## src/rtl/led_toggle_pkg.sv

```systemverilog
// Shared constants and helpers for the led_toggle button/LED block.
package led_toggle_pkg;

   localparam int unsigned MAX_BTN                 = 8;
   localparam int unsigned DEFAULT_DEBOUNCE_CYCLES = 500000;

   // The counter only needs to reach DEBOUNCE_CYCLES-1, so clog2 bits suffice.
   function automatic int unsigned cnt_width(input int unsigned cycles);
      return (cycles < 2) ? 1 : $clog2(cycles);
   endfunction

endpackage

```

## src/rtl/led_toggle_debounce.sv

```systemverilog
// One button channel: 2-flop synchronizer, debounce counter, rising-edge press pulse.
module btn_debounce
   import led_toggle_pkg::*;
#(
   parameter int unsigned DEBOUNCE_CYCLES = DEFAULT_DEBOUNCE_CYCLES
) (
   input  logic clk,
   input  logic rst_n,
   input  logic btn,
   output logic press
);

   localparam int unsigned   CW   = cnt_width(DEBOUNCE_CYCLES);
   localparam logic [CW-1:0] TERM = CW'(DEBOUNCE_CYCLES - 1);

   logic          sync1;
   logic          sync2;
   logic          level;
   logic          level_q;
   logic [CW-1:0] cnt;

   always_ff @(posedge clk or negedge rst_n) begin
      if (!rst_n) begin
         sync1   <= 1'b0;
         sync2   <= 1'b0;
         level   <= 1'b0;
         level_q <= 1'b0;
         cnt     <= '0;
      end else begin
         sync1   <= btn;
         sync2   <= sync1;
         level_q <= level;
         // Any agreement with the accepted level restarts qualification from zero.
         if (sync2 == level) begin
            cnt <= '0;
         end else if (cnt == TERM) begin
            level <= sync2;
            cnt   <= '0;
         end else begin
            cnt <= cnt + CW'(1);
         end
      end
   end

   assign press = level & ~level_q;

endmodule

```

## src/rtl/led_toggle.sv

```systemverilog
// Debounced push-button LED toggler: reset synchronizer, per-button debouncers, LED registers.
module led_toggle
   import led_toggle_pkg::*;
#(
   parameter int unsigned N_BTN           = 2,
   parameter int unsigned DEBOUNCE_CYCLES = DEFAULT_DEBOUNCE_CYCLES
) (
   input  logic             clk,
   input  logic             rst_n,
   input  logic [N_BTN-1:0] btn,
   output logic [N_BTN-1:0] led
);

   if (N_BTN < 1 || N_BTN > MAX_BTN) begin : g_bad_n_btn
      $error("led_toggle: N_BTN must be 1..%0d", MAX_BTN);
   end
   if (DEBOUNCE_CYCLES < 2) begin : g_bad_debounce
      $error("led_toggle: DEBOUNCE_CYCLES must be >= 2");
   end

   logic [1:0]       rst_pipe;
   logic             rst_sync_n;
   logic [N_BTN-1:0] press;

   // Assert asynchronously, release after two clocks.
   always_ff @(posedge clk or negedge rst_n) begin
      if (!rst_n) begin
         rst_pipe <= '0;
      end else begin
         rst_pipe <= {rst_pipe[0], 1'b1};
      end
   end

   assign rst_sync_n = rst_pipe[1];

   for (genvar i = 0; i < N_BTN; i++) begin : g_btn
      btn_debounce #(
         .DEBOUNCE_CYCLES(DEBOUNCE_CYCLES)
      ) u_debounce (
         .clk  (clk),
         .rst_n(rst_sync_n),
         .btn  (btn[i]),
         .press(press[i])
      );
   end

   always_ff @(posedge clk or negedge rst_sync_n) begin
      if (!rst_sync_n) begin
         led <= '0;
      end else begin
         led <= led ^ press;
      end
   end

endmodule

```

## config.mk

```make
export PLATFORM = asap7
export DESIGN_NAME = led_toggle
export DESIGN_NICKNAME = d
export VERILOG_FILES = /design/src/rtl/led_toggle_pkg.sv /design/src/rtl/led_toggle_debounce.sv /design/src/rtl/led_toggle.sv
export SDC_FILE = /design/constraint.sdc
export NUM_CORES = 1
export LEC_CHECK = 0
export BUFFER_PORTS_ARGS = -buffer_cell BUFx4_ASAP7_75t_R
export CELL_PAD_IN_SITES_DETAIL_PLACEMENT = 1
export CELL_PAD_IN_SITES_GLOBAL_PLACEMENT = 2
export CORE_ASPECT_RATIO = 0.6
export CORE_MARGIN = 1
export CORE_UTILIZATION = 30
export CORNER = WC
export DETAILED_ROUTE_END_ITERATION = 6
export PLACE_DENSITY = 0.55
export REMOVE_ABC_BUFFERS = 1
export SYNTH_ARGS = -nofsm -noshare
export SYNTH_HDL_FRONTEND = slang
export SYNTH_SLANG_ARGS = --single-unit
```

## constraint.sdc

```tcl
# times in ps, capacitances in fF
create_clock -name clk -period 550 [get_ports clk]
set_input_delay 55 -clock clk [delete_from_list [all_inputs] [get_ports clk]]
set_output_delay 55 -clock clk [all_outputs]
set_load 1 [all_outputs]
```

==> flow_summary.yaml, run 1 <==
cts:
  cts_hold_buf: 4
  cts_made_buffers: 5
  insertion_delay_ps: 85
  clock_sinks: 50
  clk_path_buf_depth: 2
  cts_resized: 0
  postCtsSetupBuffers: 0
  cts_root_buf: "BUFx4"
  path_clk_slew_ps: 40
  htreeDepth: 2
  cts_tree: "done"
floorplanning:
  start_util_pct: 30.5
  fp.dieW_um: 15.7
  die_h_um: 10.2
  core_um2: 110
  io_pins: 6
  rows: 30
  dieArea_um2: 160
logic_synthesis:
  syn_avg_cell_area_um2: 0.160
  netlist_instances: 210
  synth.distinct_cells: 24
  syn-cell-area_um2: 33.6
  yosysWarnings: 1
  ys_ff_latch: 50
  yosysSeqAreaShare_pct: 56.4
timing:
  hold_viol_final: 0
  slew_viol_final: 0
  tightest_slew_ps: 223
  fin_hold_ws_ps: 28.2
  fmaxAchievable_ghz: 2.07
  relSlewSlack_pct: 30.3
  clock_skew_ps: 6.18
  rsz0062_at_grt: "false"
  setup_slack_ps: 67.2
  period_share_pct: 87.8
  fin_tns_setup_ps: 0
  min_period_ps: 483
  final-setup-viol-count: 0
power:
  p_switching_w: 0.0000331
  p_comb_share_pct: 7.6
  p_clk_share_pct: 46.8
  p_sw_share_pct: 29.0
  powerDensity_mw_per_mm2: 2900
  peakVddDrop_mv: 1.15
  intPower_w: 0.0000807
  cellLeakagePower_nw: 359
  p_total_w: 0.000114
  power_frac_seq_pct: 45.6
critical_path:
  critPathArrivalTime_ps: 540
  critPathLaunchType: "flop"
  path_class: "flop to flop"
  crit_path_max_fanout: 8
  endpoint_kind: "flop"
  crit_required_ps: 607
global_route:
  use_m4_pct: 1.73
  grtUsagem3_pct: 7.13
  grt.overflow.total: 0
  grt_pass1_vias: 1839
  grt_max_degree: 33
  grt_util_all_layers_pct: 5.01
  grt_busiest_layer: "M2"
  grtUsagem2_pct: 14.9
  grt_pass1_wl_um: 982
routing:
  m3_length_um: 222
  wirelength_um: 618
  first_pass_iters: 2
  wl_m2_um: 361
  viasPerCell: 6.30
  postRouteAntennaNets: 0
  num_vias: 2130
  wl_per_cell_um: 1.83
  drc: 0
  wl_m4_um: 25
  drtIter0Drc: 52
placed_design:
  dp.cells: 323
  gp_congestion: 0.533
  pre_cts_ws_ps: 73.0
  port_buffers: 5
  post-dp-hpwl_um: 439
job:
  drv_cap: 0
finish:
  nNetsFinal: 281
  layout-drive-gt1-share_pct: 22.3
  final_cell_mix: "TIEHIx1 (51), DFFASRHQNx1 (50), NAND2x1 (30)"
  fin_cells: 338
  area_delta_synth_final_pct: 17.3
  antennaDiodeCount: 0
  fillers: 620
  final_common_cell: "TIEHIx1"
worst_hold_path:
  hold_path.class: "primary input to async pin"
status:
  status: "finished clean"
[worst paths after layout]
kind / slack (ps) / endpoint / from / cells past startpoint
min in group clk: 30 / g_btn[1].u_debounce.sync1$_DFF_PN0_ / btn[1] / 3
worst max register to register: 67 / g_btn[1].u_debounce.cnt[14]$_DFF_PN0_ / g_btn[1].u_debounce.cnt[0]$_DFF_PN0_ / 5
worst min register to register: 61 / g_btn[1].u_debounce.sync2$_DFF_PN0_ / g_btn[1].u_debounce.sync1$_DFF_PN0_ / 1
max in group asynchronous: 270 / g_btn[0].u_debounce.level_q$_DFF_PN0_ / rst_pipe[1]$_DFF_PN0_ / 2
worst min-delay path: 28 / rst_pipe[0]$_DFF_PN0_ / rst_n / 4
worst max-delay path: 67 / g_btn[1].u_debounce.cnt[14]$_DFF_PN0_ / g_btn[1].u_debounce.cnt[0]$_DFF_PN0_ / 5
[kinds of logic after synthesis]
family | share of synthesized area, %
and+or+nand+nor | 30.8
DFF | 56.4
buffers and inverters | 4.08
AOI/OAI and AO/OA | 4.73
xor gates and xnor gates | 3.82
other | 0.130
[final cells by class]
cell class	count	area, µm²	area share [%]
multi-input cells	135	13.2	33.6
tie cells	51	2.23	5.66
flip-flops and latches	50	19.0	48.1
inverters	16	0.714	1.81
well taps	60	1.75	4.44
clock buffers	8	1.04	2.63
repair buffers	18	1.50	3.81
[power by group through the flow]
stage / combinational (W) / sequential, W / clock (W)
after floorplan: 0.00000646 / 0.0000534 / 0
after global placement: 0.00000819 / 0.0000536 / 0
after detailed placement: 0.00000808 / 0.0000536 / 0
after CTS: 0.00000848 / 0.0000520 / 0.0000556
after global routing: 0.00000942 / 0.0000520 / 0.0000576
final: 0.00000872 / 0.0000520 / 0.0000534
[routing by layer]
metal,vias up,part of all wire (%)
M2,1267,58
M5,0,1.5
M1,791,-
M6,0,0
M7,-,0
M4,8,4.0
M3,64,36
[critical path, cell delays in order, from the launching register on]
cell	delay, ps
DFFASRHQNx1	122
OR4x2	96
OR4x2	96
OR3x1	65
XNOR2x2	49
AND2x2	28
[flip-flops by register name, summed over array words and instances, names as in the netlist]
| signal | count |
|---|---|
| g_btn.u_debounce.level | 2 |
| g_btn.u_debounce.cnt | 38 |
| g_btn.u_debounce.sync1 | 2 |
| rst_pipe | 2 |
| led | 2 |
| g_btn.u_debounce.sync2 | 2 |
| g_btn.u_debounce.level_q | 2 |
[through the flow]
stage | utilization [%] | area (µm²)
5_1_grt | 35.8 | 39.4
2_1_floorplan | - | 35.1
4_1_cts | 35.6 | 39.2
6_report | 35.8 | 39.4
3_5_place_dp | 34.4 | 37.9
3_3_place_gp | 34.4 | 37.9
[synthesized netlist by cell type (all sizes together)]
master	number	share of area, %
XOR2	5	2.4
OR3	17	4.4
INV	16	2.1
BUF	8	2.0
OR4	11	3.4
NOR2	1	0.26
NAND2	30	7.8
XNOR2	3	1.4
OAI21	7	2.4
OR2	9	2.4
OA211	3	1.0
OR5	6	2.1
TIEHI	1	0.13
AND2	9	2.3
AND3	29	7.5
DFFASRHQN	50	56
OA21	3	0.91
AOI21	1	0.35
NOR3	1	0.48
No activity file was read; power rests on OpenSTA's default activity.
==> inputs of run 2 (changes only) <==
- CTS_BUF_LIST: not set -> BUFx8_ASAP7_75t_R
==> run 2 against run 1 <==
  * Register-to-register slack better by 2 ps
  * Hold slack worse by 5.6 ps
  * Die area unchanged
  * Global-route usage is essentially flat
  * Critical path type unchanged
==> flow_summary.yaml, run 2 (synthesized netlist as in run 1, its figures left out) <==
global_route:
  grt_max_degree: 33
  grt_util_all_layers_pct: 5.05
  grt_pass1_vias: 1845
  grt_pass1_wl_um: 986
  grt.overflow.total: 0
finish:
  layout-drive-gt1-share_pct: 21.5
  area_delta_synth_final_pct: 17.7
  largest_reg_flops: 38
  regMostFlops: "g_btn.u_debounce.cnt"
  final_cell_mix: "TIEHIx1 (51), DFFASRHQNx1 (50), NAND2x1 (30)"
  final_common_cell: "TIEHIx1"
  antennaDiodeCount: 0
  nNetsFinal: 278
  finalCoreUtilization_pct: 35.9
timing:
  tightest_slew_ps: 221
  setup_slack_ps: 69.4
  relSlewSlack_pct: 31.0
  final-setup-viol-count: 0
  period_share_pct: 87.4
  min_period_ps: 481
  clock_skew_ps: 4.55
  hold_viol_final: 0
  rsz0062_at_grt: "false"
  fmaxAchievable_ghz: 2.08
  slew_viol_final: 0
  fin_tns_setup_ps: 0
critical_path:
  r2r_start: "g_btn[1].u_debounce.cnt[0]$_DFF_PN0_"
  slowest_stage: "DFFASRHQNx1"
  endpoint_kind: "flop"
  critPathTopFamily: "simple AND/OR/NAND/NOR gates"
  crit_path_max_incr_delay_ps: 117
  r2r_cells: 5
  r2r-end: "g_btn[1].u_debounce.cnt[14]$_DFF_PN0_"
  crit_chain: "OR4x2, OR4x2, OR3x1, XNOR2x2, AND2x2"
  path_class: "flop to flop"
  cp_common_cell: "OR4x2"
  crit_buf_inv: 0
  critPathLaunchType: "flop"
  reg2reg_slack_ps: 69
  crit_path_max_fanout: 8
  crit_required_ps: 591
  critPathArrivalTime_ps: 522
floorplanning:
  core_um2: 110
  start_util_pct: 30.5
  die_h_um: 10.2
  fp.dieW_um: 15.7
  dieArea_um2: 160
  io_pins: 6
  rows: 30
power:
  cellLeakagePower_nw: 364
  peakVddDrop_mv: 1.22
  powerDensity_mw_per_mm2: 3200
worst_hold_path:
  hold_path.class: "primary input to flop"
  min_to: "g_btn[1].u_debounce.sync1$_DFF_PN0_"
  worstHoldPathCells: 2
  min_from: "btn[1]"
cts:
  cts_made_buffers: 5
  cts_root_buf: "BUFx8"
  htreeDepth: 2
  insertion_delay_ps: 70
  clock_sinks: 50
  path_clk_slew_ps: 25
  clk_path_buf_depth: 2
  cts_tree: "done"
  postCtsSetupBuffers: 0
routing:
  first_pass_iters: 4
  num_vias: 2097
  drtIter0Drc: 43
  viasPerCell: 6.26
  wl_per_cell_um: 1.83
  wirelength_um: 614
  postRouteAntennaNets: 0
  drc: 0
status:
  status: "finished clean"
placed_design:
  gp_congestion: 0.533
  pre_cts_ws_ps: 73.0
  post-dp-hpwl_um: 439
  port_buffers: 5
job:
  drv_cap: 0
[run 2: layer usage]
layer | GRT usage (%) | wire length [µm] | vias to the layer above
M7 | 0 | 0 | -
M6 | 0 | 0 | 0
M5 | 1.11 | 9 | 0
M4 | 1.73 | 31 | 9
M3 | 7.17 | 220 | 66
M2 | 14.9 | 353 | 1237
M1 | - | - | 785
[run 2: stage by stage]
stage / instance area (µm²) / std cells / power (W) / hold slack [ps]
2_1_floorplan: 35.1 / 252 / 0.0000599 / 26.8
5_1_grt: 39.6 / 335 / 0.000132 / 20.4
6_report: 39.6 / 335 / 0.000126 / 22.6
4_1_cts: 39.6 / 335 / 0.000129 / 20.3
3_3_place_gp: 37.9 / 323 / 0.0000618 / 54.2
3_5_place_dp: 37.9 / 323 / 0.0000617 / 54.2
[run 2: how the worst max path moves through the flow]
stage / start / endpoint / slack [ps] / cells past startpoint
final: g_btn[1].u_debounce.cnt[0]$_DFF_PN0_ / g_btn[1].u_debounce.cnt[14]$_DFF_PN0_ / 69 / 5
after global routing: g_btn[1].u_debounce.cnt[0]$_DFF_PN0_ / g_btn[1].u_debounce.cnt[14]$_DFF_PN0_ / 59 / 5
after CTS: g_btn[1].u_debounce.cnt[0]$_DFF_PN0_ / g_btn[1].u_debounce.cnt[14]$_DFF_PN0_ / 69 / 5
after detailed placement: g_btn[1].u_debounce.cnt[0]$_DFF_PN0_ / g_btn[1].u_debounce.cnt[14]$_DFF_PN0_ / 73 / 5
after global placement: g_btn[1].u_debounce.cnt[0]$_DFF_PN0_ / g_btn[1].u_debounce.cnt[14]$_DFF_PN0_ / 79 / 5
after floorplan: g_btn[0].u_debounce.cnt[1]$_DFF_PN0_ / g_btn[0].u_debounce.cnt[11]$_DFF_PN0_ / 94 / 5
[run 2: cell type report]
cell class                 instances  area [µm²]
timing repair buffer              15        1.28
sequential                        50        19.0
clock buffer                       8        1.40
multi-input combinational        135        13.2
tap                               60        1.75
tie                               51        2.23
fill                             618        70.7
inverter                          16       0.714
[run 2: timing repair]
item,in CTS,in global routing
hold buffers,4,0
endpoints found under the hold margin,4,0
gates resized for setup,0,0
[run 2: power breakdown]
| part | switching [W] | internal (W) |
|---|---|---|
| sequential | 0.00000146 | 0.0000508 |
| combinational | 0.00000538 | 0.00000281 |
| clock | 0.0000271 | 0.0000385 |
| total | 0.0000339 | 0.0000922 |
==> inputs of run 3 (changes only) <==
- CORE_UTILIZATION: 30 -> 46
- PLACE_DENSITY: 0.55 -> 0.79
- TNS_END_PERCENT: not set -> 10
==> run 3 against run 2 <==
  * Core utilization up 18 points
  * Register-to-register slack gained 4 ps
  * Routed wire length fell by 4.1%
  * Die area fell by 30%
  * Clock power is 21% lower
  * Total power is 11% lower
  * Largest cell class unchanged
  * Highest routed layer unchanged
==> flow_summary.yaml, run 3 (synthesized netlist as in run 1, its figures left out) <==
placed_design:
  gp_congestion: 0.533
  pre_cts_ws_ps: 74.0
  port_buffers: 5
  post-dp-hpwl_um: 439
critical_path:
  crit_required_ps: 591
  critPathArrivalTime_ps: 518
  path_class: "flop to flop"
  endpoint_kind: "flop"
  crit_path_max_fanout: 8
  critPathLaunchType: "flop"
job:
  drv_cap: 0
routing:
  viasPerCell: 6.45
  postRouteAntennaNets: 0
  first_pass_iters: 3
  m3_length_um: 247
  drtIter0Drc: 74
  drc: 0
  wl_per_cell_um: 1.84
  wirelength_um: 589
  wl_m2_um: 293
  wl_m4_um: 41
  num_vias: 2064
cts:
  insertion_delay_ps: 69
  cts_root_buf: "BUFx8"
  cts_resized: 0
  htreeDepth: 2
  clk_path_buf_depth: 2
  path_clk_slew_ps: 26
  cts_made_buffers: 5
  cts_tree: "done"
  clock_sinks: 50
status:
  status: "finished clean"
floorplanning:
  start_util_pct: 47.3
  core_um2: 71.0
  dieArea_um2: 112
  rows: 24
  fp.dieW_um: 13.0
  io_pins: 6
  die_h_um: 8.62
finish:
  regMostFlops: "g_btn.u_debounce.cnt"
  largest_reg_flops: 38
  antennaDiodeCount: 0
  area_delta_synth_final_pct: 14.9
  finalCoreUtilization_pct: 54.4
  nNetsFinal: 275
  final_common_cell: "TIEHIx1"
  layout-drive-gt1-share_pct: 19.9
  final_cell_mix: "TIEHIx1 (51), DFFASRHQNx1 (50), NAND2x1 (30)"
timing:
  relSlewSlack_pct: 48.7
  rsz0062_at_grt: "false"
  fmaxAchievable_ghz: 2.10
  slew_viol_final: 0
  fin_hold_ws_ps: 22.4
  hold_viol_final: 0
  final-setup-viol-count: 0
  period_share_pct: 86.7
  min_period_ps: 477
  tightest_slew_ps: 164
  clock_skew_ps: 3.63
  fin_tns_setup_ps: 0
  setup_slack_ps: 73.3
power:
  p_clk_share_pct: 46.2
  powerDensity_mw_per_mm2: 2920
  p_comb_share_pct: 7.4
  power_frac_seq_pct: 46.4
  p_total_w: 0.000113
  intPower_w: 0.0000790
  p_sw_share_pct: 29.7
  cellLeakagePower_nw: 351
  p_switching_w: 0.0000336
  peakVddDrop_mv: 1.60
worst_hold_path:
  hold_path.class: "primary input to flop"
global_route:
  grt_pass1_vias: 1823
  grt_pass1_wl_um: 930
  grt_util_all_layers_pct: 6.66
  grt.overflow.total: 0
  grt_max_degree: 26
-- run 3: cell count changes in the layout (fill, tap and decap cells not counted), sizes merged --
cell and change:
INV +3, BUF -6
-- run 3: per-layer routing --
layer | global-route usage [%] | share of wire, % | vias up
M2 | 18.9 | 50 | 1193
M4 | 2.05 | 7.0 | 10
M6 | 0 | 0 | 0
M7 | 0 | 0 | -
M5 | 1.43 | 1.2 | 0
M3 | 10.7 | 42 | 82
M1 | - | - | 779
-- run 3: cell type report --
| type | count | area [µm²] |
|---|---|---|
| fill | 477 | 32.4 |
| tie | 51 | 2.23 |
| inverter | 16 | 0.714 |
| clock inverter | 3 | 0.160 |
| timing repair buffer | 12 | 1.04 |
| sequential | 50 | 19.0 |
| multi-input combinational | 135 | 13.2 |
| tap | 48 | 1.40 |
| clock buffer | 5 | 0.875 |
-- run 3: worst paths after layout --
path	from	end	slack, ps	depth (start not counted)
max	g_btn[1].u_debounce.cnt[0]$_DFF_PN0_	g_btn[1].u_debounce.cnt[14]$_DFF_PN0_	73	5
min	btn[1]	g_btn[1].u_debounce.sync1$_DFF_PN0_	22	2
max reg2reg	g_btn[1].u_debounce.cnt[0]$_DFF_PN0_	g_btn[1].u_debounce.cnt[14]$_DFF_PN0_	73	5
min reg2reg	g_btn[0].u_debounce.sync1$_DFF_PN0_	g_btn[0].u_debounce.sync2$_DFF_PN0_	67	1
max in group asynchronous	rst_pipe[1]$_DFF_PN0_	g_btn[0].u_debounce.cnt[15]$_DFF_PN0_	292	2
min in group asynchronous	rst_n	rst_pipe[1]$_DFF_PN0_	26	3
-- run 3: critical path, cell delays in order, from the launching register on --
cell and delay [ps]:
DFFASRHQNx1 118, OR4x2 95, OR4x2 94, OR3x1 63
XNOR2x2 48, AND2x2 28
-- run 3: per-stage QoR --
| stage | instance area (µm²) | instances |
|---|---|---|
| 4_1_cts | 38.6 | 320 |
| 3_3_place_gp | 37.3 | 308 |
| 5_1_grt | 38.6 | 320 |
| 3_5_place_dp | 37.3 | 308 |
| 6_report | 38.6 | 320 |
| 2_1_floorplan | 35.1 | 252 |
-- run 3: power groups by stage --
stage / sequential (W) / clock [W] / combinational [W]
5_1_grt: 0.0000524 / 0.0000555 / 0.00000902
2_1_floorplan: 0.0000534 / 0 / 0.00000646
4_1_cts: 0.0000524 / 0.0000529 / 0.00000830
6_report: 0.0000524 / 0.0000521 / 0.00000839
3_5_place_dp: 0.0000536 / 0 / 0.00000788
3_3_place_gp: 0.0000536 / 0 / 0.00000784
-- run 3: timing repair --
action,CTS,global route
setup buffers,0,0
hold buffers,4,0
endpoints found under the hold margin,4,0
